===== src/rtl/run_length_detector.sv =====
// Serial run-length detector: tracks the current run of equal bits, raises
// zero-latency threshold flags and counts runs that reach THRESH_Y.
module run_length_detector #(
  parameter int THRESH_X = 2,
  parameter int THRESH_Y = 3,
  parameter int CNT_W    = 4,
  parameter int EVT_W    = 8
) (
  input  logic             clk,
  input  logic             resetn,
  input  logic             din,
  input  logic             cen,
  input  logic             pol_en,
  input  logic             clr_cnt,
  output logic             doutx,
  output logic             douty,
  output logic [CNT_W-1:0] run_len,
  output logic             run_val,
  output logic [EVT_W-1:0] evt_cnt
);

  localparam logic [CNT_W-1:0] RUN_MAX = {CNT_W{1'b1}};
  localparam logic [EVT_W-1:0] EVT_MAX = {EVT_W{1'b1}};
  localparam logic [CNT_W-1:0] TX      = CNT_W'(THRESH_X);
  localparam logic [CNT_W-1:0] TY      = CNT_W'(THRESH_Y);

  if ((THRESH_X < 1) || (THRESH_X > THRESH_Y) || (THRESH_Y >= (1 << CNT_W))) begin : gBadParams
    $error("run_length_detector: need 1 <= THRESH_X <= THRESH_Y <= 2**CNT_W-1");
  end

  logic [CNT_W-1:0] runLen_q, runLen_d, runNext;
  logic             runVal_q, runVal_d;
  logic [EVT_W-1:0] evtCnt_q, evtCnt_d;
  logic             qualify, sameRun, evtHit;

  // A saturated run keeps runNext pinned at RUN_MAX, so the event must exclude
  // that continuation or THRESH_Y == RUN_MAX would count every further bit.
  always_comb begin
    qualify  = cen & (din | pol_en);
    sameRun  = (runLen_q != '0) && (din == runVal_q);
    runNext  = '0;
    runLen_d = runLen_q;
    runVal_d = runVal_q;
    evtCnt_d = evtCnt_q;

    if (qualify) begin
      if (sameRun) begin
        runNext = (runLen_q == RUN_MAX) ? RUN_MAX : runLen_q + CNT_W'(1);
      end else begin
        runNext = CNT_W'(1);
      end
    end

    evtHit = qualify && (runNext == TY) && !(sameRun && (runLen_q == RUN_MAX));

    if (cen) begin
      runLen_d = runNext;
      runVal_d = din;
    end

    if (clr_cnt) begin
      evtCnt_d = '0;
    end else if (evtHit && (evtCnt_q != EVT_MAX)) begin
      evtCnt_d = evtCnt_q + EVT_W'(1);
    end

    doutx = resetn & cen & (runNext >= TX);
    douty = resetn & cen & (runNext >= TY);
  end

  always_ff @(posedge clk) begin
    if (!resetn) begin
      runLen_q <= '0;
      runVal_q <= 1'b0;
      evtCnt_q <= '0;
    end else begin
      runLen_q <= runLen_d;
      runVal_q <= runVal_d;
      evtCnt_q <= evtCnt_d;
    end
  end

  assign run_len = runLen_q;
  assign run_val = runVal_q;
  assign evt_cnt = evtCnt_q;

endmodule


===== config.mk =====
export PLATFORM = ihp-sg13g2
export DESIGN_NAME = run_length_detector
export DESIGN_NICKNAME = d
export VERILOG_FILES = /design/src/rtl/run_length_detector.sv
export SDC_FILE = /design/constraint.sdc
export NUM_CORES = 1
export LEC_CHECK = 0
export BUFFER_PORTS_ARGS = -buffer_cell sg13g2_buf_2
export CORE_AREA = 20 20 83 86
export CTS_CLUSTER_SIZE = 6
export DETAILED_ROUTE_END_ITERATION = 10
export DIE_AREA = 0 0 103 106
export PLACE_DENSITY = 0.65
export SLEW_MARGIN = 40
export SYNTH_ARGS = -nofsm -noshare
export SYNTH_HDL_FRONTEND = slang
export SYNTH_SLANG_ARGS = --single-unit

===== constraint.sdc =====
create_clock -name clk -period 3.1 [get_ports clk]
set_input_delay 0.155 -clock clk [delete_from_list [all_inputs] [get_ports clk]]
set_output_delay 0.155 -clock clk [all_outputs]
set_load 0.02 [all_outputs]

===== ihp-sg13g2_excerpts/config.mk =====
# Some lines of ihp-sg13g2/config.mk
# The design's config.mk overrides what is set with ?=.
export DONT_USE_CELLS += \
sg13g2_lgcp_1 \
sg13g2_sighold \
sg13g2_slgcp_1 \
sg13g2_dfrbp_2
export IO_PLACER_V ?= Metal2
export IO_PLACER_H ?= Metal3
export MIN_ROUTING_LAYER    ?= Metal2
export MAX_ROUTING_LAYER    ?= Metal5

===== ihp-sg13g2_excerpts/tech.lef =====
# Some lines of ihp-sg13g2/lef/sg13g2_tech.lef
LAYER Metal1
  TYPE ROUTING ;
  DIRECTION HORIZONTAL ;
  PITCH 0.42 ;
  WIDTH 0.16 ;
END Metal1
LAYER Metal2
  TYPE ROUTING ;
  DIRECTION VERTICAL ;
  PITCH 0.48 ;
  WIDTH 0.20 ;
END Metal2
LAYER Metal3
  TYPE ROUTING ;
  DIRECTION HORIZONTAL ;
  PITCH 0.42 ;
  WIDTH 0.20 ;
END Metal3
LAYER Metal4
  TYPE ROUTING ;
  DIRECTION VERTICAL ;
  PITCH 0.48 ;
  WIDTH 0.20 ;
END Metal4
LAYER Metal5
  TYPE ROUTING ;
  DIRECTION HORIZONTAL ;
  PITCH 0.42 ;
  WIDTH 0.20 ;
END Metal5
# Some lines of ihp-sg13g2/lef/sg13g2_stdcell.lef
SITE CoreSite
  CLASS CORE ;
  SIZE 0.48 BY 3.78 ;
END CoreSite

===== ihp-sg13g2_excerpts/setRC.tcl =====
# Some lines of ihp-sg13g2/setRC.tcl
# Resistance in kohm and capacitance in pF, per um of wire. Final timing uses extracted values instead.
set_layer_rc -layer Metal2 -resistance 2.53519E-03 -capacitance 1.69121E-04
set_layer_rc -layer Metal3 -resistance 1.54329E-03 -capacitance 1.82832E-04
set_layer_rc -layer Metal4 -resistance 6.31424E-04 -capacitance 1.66454E-04
set_layer_rc -layer Metal5 -resistance 6.84051E-04 -capacitance 8.57431E-05
set_wire_rc -signal -resistance 2.07259E-03 -capacitance 1.73072E-04
set_wire_rc -clock -resistance 2.48603E-03 -capacitance 1.44812E-04

===== ihp-sg13g2_excerpts/cells.lib =====
/* Parts of the Liberty data used for synthesis and timing (excerpt, values as in the source).
   Cells: for some kinds of gate, the type with the most total area after synthesis (run 1). Some
   cells of the worst setup path after layout (run 1) are included. Delay tables are given for some
   arcs of that path, cut to the rows and columns near its slews and loads. Of an arc's conditions,
   only those that set its delay on the path are kept. Other cells, attributes and tables are
   omitted. */
/* ihp-sg13g2/lib/sg13g2_stdcell_typ_1p20V_25C.lib */
library (sg13g2_stdcell_typ_1p20V_25C) {
  delay_model : table_lookup;
  capacitive_load_unit (1,pf);
  leakage_power_unit : "1pW";
  time_unit : "1ns";
  voltage_unit : "1V";
  input_threshold_pct_fall : 50;
  input_threshold_pct_rise : 50;
  nom_temperature : 25;
  nom_voltage : 1.2;
  output_threshold_pct_fall : 50;
  output_threshold_pct_rise : 50;
  slew_lower_threshold_pct_fall : 20;
  slew_lower_threshold_pct_rise : 20;
  slew_upper_threshold_pct_fall : 80;
  slew_upper_threshold_pct_rise : 80;
  operating_conditions (sg13g2_stdcell_typ_1p20V_25C) {
    process : 1;
    temperature : 25;
    voltage : 1.2;
  }
  lu_table_template (TIMING_DELAY_7x7ds1) {
    variable_1 : input_net_transition;
    variable_2 : total_output_net_capacitance;
  }
  cell (sg13g2_a21o_1) {
    area : 12.7008;
    pin (X) {
      direction : "output";
      function : "((A1*A2)+B1)";
      timing () {
        related_pin : "B1";
        timing_sense : positive_unate;
        timing_type : combinational;
        when : "(A1 * !A2)";
        cell_rise (TIMING_DELAY_7x7ds1) {
          index_1 ("0.0186, 0.0966, 0.174");
          index_2 ("0.0234, 0.039");
          values ( \
            "0.119182, 0.162454", \
            "0.154797, 0.198204", \
            "0.178382, 0.221807" \
          );
        }
      }
    }
    pin (A1) {
      direction : "input";
      capacitance : 0.00271758;
      rise_capacitance : 0.00270998;
      fall_capacitance : 0.00272519;
    }
    pin (A2) {
      direction : "input";
      capacitance : 0.00280734;
      rise_capacitance : 0.00285139;
      fall_capacitance : 0.00276328;
    }
    pin (B1) {
      direction : "input";
      capacitance : 0.00263163;
      rise_capacitance : 0.00269596;
      fall_capacitance : 0.00256731;
    }
  }
  cell (sg13g2_a221oi_1) {
    area : 14.5152;
    cell_leakage_power : 157.856;
    pin (Y) {
      direction : "output";
      function : "!((A1*A2)+(B1*B2)+C1)";
    }
    pin (A1) {
      direction : "input";
      capacitance : 0.00296655;
      rise_capacitance : 0.00294125;
      fall_capacitance : 0.00299185;
    }
    pin (A2) {
      direction : "input";
      capacitance : 0.00300247;
      rise_capacitance : 0.00305076;
      fall_capacitance : 0.00295419;
    }
    pin (B1) {
      direction : "input";
      capacitance : 0.00292453;
      rise_capacitance : 0.00291621;
      fall_capacitance : 0.00293285;
    }
    pin (B2) {
      direction : "input";
      capacitance : 0.00302059;
      rise_capacitance : 0.00308525;
      fall_capacitance : 0.00295594;
    }
    pin (C1) {
      direction : "input";
      capacitance : 0.0028559;
      rise_capacitance : 0.00293337;
      fall_capacitance : 0.00277843;
    }
  }
  cell (sg13g2_and3_1) {
    area : 12.7008;
    pin (X) {
      direction : "output";
      function : "(A*B*C)";
      timing () {
        related_pin : "B";
        timing_sense : positive_unate;
        timing_type : combinational;
        cell_rise (TIMING_DELAY_7x7ds1) {
          index_1 ("0.0966, 0.174, 0.3294");
          index_2 ("0.001, 0.0234, 0.039");
          values ( \
            "0.129781, 0.205969, 0.250111", \
            "0.152556, 0.230409, 0.27465", \
            "0.186527, 0.267492, 0.311633" \
          );
        }
      }
    }
    pin (A) {
      direction : "input";
      capacitance : 0.00253572;
      rise_capacitance : 0.0025286;
      fall_capacitance : 0.00254283;
    }
    pin (B) {
      direction : "input";
      capacitance : 0.00251441;
      rise_capacitance : 0.00255653;
      fall_capacitance : 0.00247229;
    }
    pin (C) {
      direction : "input";
      capacitance : 0.00252248;
      rise_capacitance : 0.00257661;
      fall_capacitance : 0.00246835;
    }
  }
  cell (sg13g2_buf_2) {
    area : 9.072;
    pin (X) {
      direction : "output";
      function : "A";
      timing () {
        related_pin : "A";
        timing_sense : positive_unate;
        timing_type : combinational;
        cell_rise (TIMING_DELAY_7x7ds1) {
          index_1 ("0.0186, 0.0966, 0.174");
          index_2 ("0.001, 0.0468");
          values ( \
            "0.0560683, 0.126202", \
            "0.0935084, 0.164723", \
            "0.117733, 0.190429" \
          );
        }
      }
    }
    pin (A) {
      direction : "input";
      capacitance : 0.00261926;
      rise_capacitance : 0.002663;
      fall_capacitance : 0.00257552;
    }
  }
  cell (sg13g2_dfrbpq_1) {
    area : 48.9888;
    cell_leakage_power : 510.516;
    pin (Q) {
      direction : "output";
      function : "IQ";
      timing () {
        related_pin : "CLK";
        timing_sense : non_unate;
        timing_type : rising_edge;
        cell_rise (TIMING_DELAY_7x7ds1) {
          index_1 ("0.0186, 0.0966");
          index_2 ("0.001, 0.0234, 0.039");
          values ( \
            "0.156312, 0.221556, 0.264872", \
            "0.193883, 0.259702, 0.303134" \
          );
        }
      }
    }
    pin (CLK) {
      direction : "input";
      capacitance : 0.00276968;
      rise_capacitance : 0.00296935;
      fall_capacitance : 0.00253673;
    }
    pin (D) {
      direction : "input";
      capacitance : 0.00141962;
      rise_capacitance : 0.00140953;
      fall_capacitance : 0.00142972;
    }
    pin (RESET_B) {
      direction : "input";
      capacitance : 0.00508666;
      rise_capacitance : 0.00509659;
      fall_capacitance : 0.00507838;
    }
    ff (IQ,IQN) {
      clear : "RESET_B'";
      clocked_on : "CLK";
      next_state : "D";
    }
  }
  cell (sg13g2_nand2_1) {
    area : 7.2576;
    pin (Y) {
      direction : "output";
      function : "!(A*B)";
      timing () {
        related_pin : "B";
        timing_sense : negative_unate;
        timing_type : combinational;
        cell_fall (TIMING_DELAY_7x7ds1) {
          index_1 ("0.0966, 0.174, 0.3294");
          index_2 ("0.001, 0.0234, 0.039");
          values ( \
            "0.0596944, 0.16506, 0.229528", \
            "0.0739712, 0.196359, 0.264002", \
            "0.0923331, 0.247586, 0.323694" \
          );
        }
      }
    }
    pin (A) {
      direction : "input";
      capacitance : 0.00288593;
      rise_capacitance : 0.00292764;
      fall_capacitance : 0.00284422;
    }
    pin (B) {
      direction : "input";
      capacitance : 0.00297812;
      rise_capacitance : 0.00309603;
      fall_capacitance : 0.0028602;
    }
  }
  cell (sg13g2_nand3_1) {
    area : 9.072;
    cell_leakage_power : 87.1848;
    pin (Y) {
      direction : "output";
      function : "!(A*B*C)";
    }
    pin (A) {
      direction : "input";
      capacitance : 0.00287977;
      rise_capacitance : 0.00291574;
      fall_capacitance : 0.0028438;
    }
    pin (B) {
      direction : "input";
      capacitance : 0.00300949;
      rise_capacitance : 0.00311491;
      fall_capacitance : 0.00290407;
    }
    pin (C) {
      direction : "input";
      capacitance : 0.00297917;
      rise_capacitance : 0.00310025;
      fall_capacitance : 0.00285809;
    }
  }
  cell (sg13g2_nor2_1) {
    area : 7.2576;
    pin (Y) {
      direction : "output";
      function : "!(A+B)";
      timing () {
        related_pin : "B";
        timing_sense : negative_unate;
        timing_type : combinational;
        cell_rise (TIMING_DELAY_7x7ds1) {
          index_1 ("0.0186, 0.0966");
          index_2 ("0.001, 0.0234, 0.039");
          values ( \
            "0.0354437, 0.167884, 0.257977", \
            "0.0583183, 0.203188, 0.293381" \
          );
        }
      }
    }
    pin (A) {
      direction : "input";
      capacitance : 0.00304068;
      rise_capacitance : 0.00301218;
      fall_capacitance : 0.00306918;
    }
    pin (B) {
      direction : "input";
      capacitance : 0.00291906;
      rise_capacitance : 0.00299277;
      fall_capacitance : 0.00284534;
    }
  }
}

==> Cells and area after synthesis (run 1), for the excerpt's cell types <==
{ "synth_cell_usage": {"columns": ["cell_type", "count", "area_um2"], "rows": [
  ["dfrbpq_1", 13, 636.9],
  ["nand3_1", 12, 108.9],
  ["a221oi_1", 5, 72.6],
  ["nor2_1", 7, 50.8],
  ["nand2_1", 6, 43.5],
  ["and3_1", 2, 25.4],
  ["buf_2", 2, 18.1],
  ["a21o_1", 1, 12.7],
  ["types not in the excerpt (18)", 50, 522.5],
  ["all cells", 98, 1491.4]
]} }

==> Cell delays on the worst setup path of the routed design (run 1) <==
With extracted wires. A load is pins plus wire; the timer also models wire resistance, so a delay can differ from the table's value at that load.
{ "layout_launch": {"path_kind": "flip-flop to output port", "launch_clock_arrival_ns": 0.1671} }
{ "layout_arcs": {"columns": ["cell_type", "pins", "edges", "wire_delay_in_ns", "input_slew_ns", "fanout", "output_load_pF", "cell_delay_ns", "out_arrival_ns"], "rows": [
  ["dfrbpq_1", "CLK to Q", "rise to rise", 0.0000, 0.0715, 5, 0.0235, 0.2476, 0.4147],
  ["and3_1", "B to X", "rise to rise", 0.0003, 0.1016, 2, 0.0104, 0.1631, 0.5781],
  ["a21o_1", "B1 to X", "rise to rise", 0.0001, 0.0590, 8, 0.0329, 0.1638, 0.7420],
  ["nand2_1", "B to Y", "rise to fall", 0.0003, 0.1417, 2, 0.0078, 0.1031, 0.8454],
  ["nor2_1", "B to Y", "fall to rise", 0.0001, 0.0673, 1, 0.0034, 0.0650, 0.9105],
  ["buf_2", "A to X", "rise to rise", 0.0000, 0.0559, 1, 0.0242, 0.1095, 1.0200]
]} }
{ "layout_path_end": {"arrival_time_ns": 1.0204, "required_ns": 2.9450, "slack_ns": 1.9246} }

==> impl_results.md, run 1 <==
- CTS Buf Count: 3
- Cell taking the most area after synthesis: dfrbpq_1
- CP required: 2.94 ns
- Max-fanout violation count: 0
- I/O pins: 21
- Reg clk slew, reported paths: 0.07 ns
- # rows: 16
- Metal4 Wirelength: 44 µm
- # DRC: 0
- FILL cells: 245
- Pre-CTS setup slack: 2.02 ns
- Total core area: 0.00377 mm²
- WL Metal2: 1.45 mm
- Postcts setup bufs: 0
- Switching pwr: 0.0501 mW
- RSZ-0062 raised after global routing: false
- Reg area: 637 µm²
- Final Cell Area: 0.00177 mm²
- CP Class: reg2out
- Die H: 106 µm
- Post-DRT Antenna Nets: 0
- CTS sink cnt: 13
- Iter 0 DRT Violations: 36
- Vias in the first global route: 763
- # Taps: 0
- Dpl cell area: 0.00174 mm²
- Crit path capture type: output port
- Resize count post-CTS: 0
- Final worst slack: 1.92 ns
- Area of the die: 0.0109 mm²
- Synthesized cell area: 0.00149 mm²
- Final clock skew: 0.00697 ns
- Drt pass-1 iters: 4
- Hold_ws: 0.160 ns
- Max Root-Sink Buffers: 2
- Max Cap Viol: 0
- Top cells by count, synth: dfrbpq_1 (13), nand3_1 (12), inv_1 (8)
- Slew Limit Fails: 0
- Layout area overhead: 18.9%
- WL final: 2.72 mm
- Status: finished clean
- Cells after DPL: 130
- Slew of the pin with the lowest slew margin: 0.199 ns
- Top post-synthesis cells by area: dfrbpq_1 (43%), nand3_1 (7.3%), a221oi_1 (4.9%), mux2_1 (4.9%), nor2_1 (3.4%)
- Slew headroom: 92.1%
- Sw Ratio: 16.4%
- Count of cell types in the netlist: 26
- Post-synthesis register bit count: 13
- H-tree depth: 1
- Pwr dens: 172 mW/mm²
- Total power: 0.305 mW
- Comb pwr share: 6.9%
- Post-Layout Cell Count: 134
- Vias/cell: 5.61
- Fmax: 851 MHz
- Worst skew pair latency: 0.17 ns
- Dpl hpwl: 2.14 mm
- Fraction of layout cells with a size suffix above 1: 19.4%
- GRT overflow: 0
- Final setup fails: 0
- P_leak: 128 nW
- Largest net degree at the start of global routing: 9
- Global Route Usage Sum: 3.59%
- Max FO, Critical Path: 8
- CTS root buf: buf_2
- Fin. Hold Viols: 0
- Synth Flop Type: dfrbpq_1
- First-pass GRT wire length: 4.35 mm
- Yosys top cell area share: 42.7%
- Synthesis Warnings: 1
- Post-CTS Hold Buffers: 0
- Clk pwr share: 18.2%
- Sequential power share: 74.9%
- Seq/Total Area, Yosys: 42.7%
- Post-layout min period: 1.18 ns
- Initial Util: 39.5%
- IO buf count: 20
- Antenna cells: 0
- Via count: 752
- Final Core Density: 47.0%
- Setup TNS: 0 ns
- WP data arrival: 1.02 ns
- Detail-routed net length per standard cell: 20.3 µm
- RD Place Congestion: 0.505
- DR WL Metal3: 1.23 mm
- Syn Inst Count: 98
- Int Pwr: 0.254 mW
- Crit share post-route: 37.9%
- Final net count: 141
- Syn_area_per_cell: 15.2 µm²
- Crit path launch type: register
- Top-count cell post-synth: dfrbpq_1
- CTS tree: done
- Initial antenna violation count: 0
- Multi-input logic area: 762 µm²
- CP max-delay cell: dfrbpq_1
- Max rail drop VDD: 1.18 mV
- CP max stage delay: 0.25 ns
- Critical-path cell list: and3_1 -> a21o_1 -> nand2_1 -> nor2_1 -> buf_2
- HP Class: in2reg
- Die X: 103 µm
[cells in the final DEF, fill, tap and decap left out, drive strengths merged]
cell	count
a21oi	6
and3	2
or2	3
nand3	12
a221oi	5
o21ai	1
nand2b	4
a21o	1
nor2	7
xnor2	1
tiehi	13
nand2	6
or3	1
nor2b	2
buf	26
nand4	2
or4	2
mux2	4
dfrbpq	13
nor3	5
inv	9
nor4	4
and2	5
[sequential cells by signal, indices dropped and copies added, names as in the netlist]
| register | cells |
|---|---|
| evt_cnt | 8 |
| run_len | 4 |
| run_val | 1 |
[layer usage]
| layer | vias up | part of all wire, % | track usage, % |
|---|---|---|---|
| Metal5 | - | 0 | 0 |
| Metal4 | 0 | 1.6 | 0 |
| Metal3 | 11 | 45 | 5.69 |
| Metal2 | 323 | 53 | 9.20 |
| Metal1 | 418 | - | - |
[path summary, 6_finish.rpt]
check,end,cells after the start,slack (ns),start
setup / recovery,doutx,5,1.92,run_val$_SDFFE_PN0P_
hold / removal,evt_cnt[3]$_SDFFE_PP0P_,3,0.16,resetn
setup reg to reg,evt_cnt[1]$_SDFFE_PP0P_,4,2.01,run_len[1]$_SDFFE_PN0P_
hold reg to reg,evt_cnt[7]$_SDFFE_PP0P_,2,0.35,evt_cnt[7]$_SDFFE_PP0P_
[power groups by stage]
stage          Combinational, mW  Clock, mW  Sequential, mW
2_1_floorplan             0.0149          0           0.233
3_3_place_gp              0.0207          0           0.233
3_5_place_dp              0.0211          0           0.233
4_1_cts                   0.0212     0.0587           0.228
5_1_grt                   0.0236     0.0639           0.227
6_report                  0.0211     0.0554           0.228
[final cells by class]
cell class	count	share of cell area, %
clock buffer	3	1.54
tie	13	5.32
sequential	13	35.9
multi-input combinational	73	43.0
clock inverter	1	0.307
timing repair buffer	23	11.5
inverter	8	2.46
[cells by family after synthesis]
kind of cell / share of synthesized area [%]
xor+xnor: 0.973
compound gates: 10.3
buf+inv: 5.72
other cells: 0.487
simple gates: 34.9
flops: 42.7
mux: 4.87
[critical path: cells and delay by family (launching register included)]
kind | cells | cell delay (ns)
buf+inv | 1 | 0.11
flops | 1 | 0.25
simple gates | 3 | 0.33
compound gates | 1 | 0.16
No activity file was read; power rests on OpenSTA's default activity.
==> inputs of run 2 (changes only) <==
- PLACE_DENSITY: 0.65 -> 0.67
- clock period: 3.1 -> 1 ns (I/O delays scaled with it)
==> run 2 against run 1 <==
Critical endpoint is now evt_cnt[0]$_SDFFE_PP0P_. Largest cell class unchanged. First-iteration DRC count grew 110%. Sequential share of layout area shrank 3.4 points. Highest routed layer unchanged. Combinational power grew to 3.8 times the previous value.
==> impl_results.md, run 2 (synthesis results as in run 1) <==
- CTS tree: done
- Die H: 106 µm (unchanged)
- Drt pass-1 iters: 4 (unchanged)
- CP required: 1.07 ns (-1.87 ns)
- Max-fanout violation count: 0 (unchanged)
- Crit path launch type: register
- Initial antenna violation count: 0 (unchanged)
- RSZ-0062 raised after global routing: true
- CP Class: reg2reg
- Iter 0 DRT Violations: 74 (+110%)
- Post-layout min period: 0.986 ns
- FILL cells: 233 (-4.9%)
- Final Cell Area: 0.00198 mm² (+12%)
- Slew headroom: 92.3% (+0.25 points)
- Layout area overhead: 33.0%
- Crit path capture type: register
- Worst skew pair latency: 0.17 ns (about the same)
- Dpl cell area: 0.00186 mm² (+7.0%)
- Final net count: 164 (+16%)
- WP data arrival: 1.05 ns (+0.03 ns)
- # DRC: 0 (unchanged)
- First-pass GRT wire length: 4.80 mm (+10%)
- H-tree depth: 1 (unchanged)
- Post-Layout Cell Count: 157 (+17%)
- Via count: 843 (+12%)
- I/O pins: 21 (unchanged)
- Hold_ws: 0.0667 ns (-0.0930 ns)
- Reg clk slew, reported paths: 0.08 ns (about the same)
- CTS root buf: buf_2
- Largest net degree at the start of global routing: 9 (unchanged)
- Slew Limit Fails: 0 (unchanged)
- Max Cap Viol: 0 (unchanged)
- Fraction of layout cells with a size suffix above 1: 22.9% (+3.5 points)
- Vias in the first global route: 824 (+8.0%)
- Slew of the pin with the lowest slew margin: 0.192 ns (-0.00635 ns)
- GRT overflow: 0 (unchanged)
- Post-DRT Antenna Nets: 0 (unchanged)
- CP max stage delay: 0.21 ns (-0.04 ns)
- Final setup fails: 0 (unchanged)
- Max rail drop VDD: 4.74 mV (+300%)
- IO buf count: 20 (unchanged)
- P_leak: 117 nW (-9.0%)
- Max FO, Critical Path: 6 (-2)
- Dpl hpwl: 2.46 mm (+15%)
- Commonest non-fill, non-tap cell in the layout: buf_1
- Max FFs per register: 8 (unchanged)
- Initial Util: 39.5% (unchanged)
- Area of the die: 0.0109 mm² (unchanged)
- Status: finished clean
- Fmax: 1010 MHz
- WL final: 3.10 mm (+14%)
- Antenna cells: 0 (unchanged)
- Cells after DPL: 143 (+10%)
- Global Route Usage Sum: 3.91% (+0.32 points)
- HP Class: in2reg
- CP max-delay cell: or3_2
- Most frequent cells in the layout: buf_1 (25), buf_2 (24), tiehi (13), nand3_1 (12)
- Total core area: 0.00377 mm² (unchanged)
- Post-CTS Hold Buffers: 0 (unchanged)
- # rows: 16 (unchanged)
- Fin. Hold Viols: 0 (unchanged)
- Critical-path cell list: or2_1 -> or3_2 -> nor3_1 -> mux2_1
- Die X: 103 µm (unchanged)
- Max Root-Sink Buffers: 2 (unchanged)
- # Taps: 0 (unchanged)
- RD Place Congestion: 0.510 (+0.97%)
- Vias/cell: 5.37 (-4.3%)
- Pwr dens: 483 mW/mm² (+180%)
- Detail-routed net length per standard cell: 19.7 µm (-2.7%)
- CTS sink cnt: 13 (unchanged)
- Crit share post-route: 98.6%
- CTS Buf Count: 3 (unchanged)
- Final clock skew: 0.000483 ns (-0.00649 ns)
-- run 2: cell count changes in the layout (fill, tap and decap cells not counted), sizes merged --
cell,delta
buf,+23
-- run 2: path summary, 6_finish.rpt --
check | from | slack (ns) | endpoint | cells past startpoint
worst max-delay path | run_len[2]$_SDFFE_PN0P_ | 0.01 | evt_cnt[0]$_SDFFE_PP0P_ | 4
worst min-delay path | cen | 0.07 | run_val$_SDFFE_PN0P_ | 3
worst max register to register | run_len[2]$_SDFFE_PN0P_ | 0.01 | evt_cnt[0]$_SDFFE_PP0P_ | 4
worst min register to register | evt_cnt[7]$_SDFFE_PP0P_ | 0.35 | evt_cnt[7]$_SDFFE_PP0P_ | 2
-- run 2: layout make-up --
type	count	area (µm²)	area share (%)
multi-input cells	73	797	40.2
flip-flops and latches	13	644	32.5
inverters	8	43.5	2.20
repair buffers	46	372	18.8
clock inverters	1	5.44	0.274
tie cells	13	94.3	4.76
clock buffers	3	27.2	1.37
-- run 2: power breakdown --
part	total, mW	switching (mW)	internal (mW)
Sequential	0.706	0.00269	0.703
Clock	0.171	0.108	0.0635
Combinational	0.0805	0.0497	0.0307
-- run 2: routing by layer --
layer / track usage, % / wire length, µm / share of wire, %
Metal2: 10.7 / 1740 / 56
Metal3: 5.73 / 1260 / 41
Metal4: 0 / 105 / 3.4
Metal5: 0 / 0 / 0
-- run 2: critical path: cells and delay by family (launching register included) --
| family | cells | cell delay, ns |
|---|---|---|
| flops | 1 | 0.20 |
| mux | 1 | 0.19 |
| simple gates | 3 | 0.49 |
-- run 2: per-stage QoR --
step	setup slack (ns)	setup TNS, ns	util [%]	power [mW]
floorplan	-0.00396	-0.00396	-	0.775
detailed placement	0.00240	0	49.3	0.793
global route	-0.0614	-0.341	52.5	0.986
CTS	0.00115	0	51.4	0.958
global placement	0.0397	0	49.3	0.791
finish	0.0135	0	52.5	0.957
-- run 2: repair_timing --
item / CTS / global route
gates cloned: 0 / 0
gates resized for setup: 2 / 3
pin swaps: 8 / 6
endpoints found under the setup margin: 3 / 10
setup buffers: 5 / 5
endpoints found under the hold margin: 0 / 0
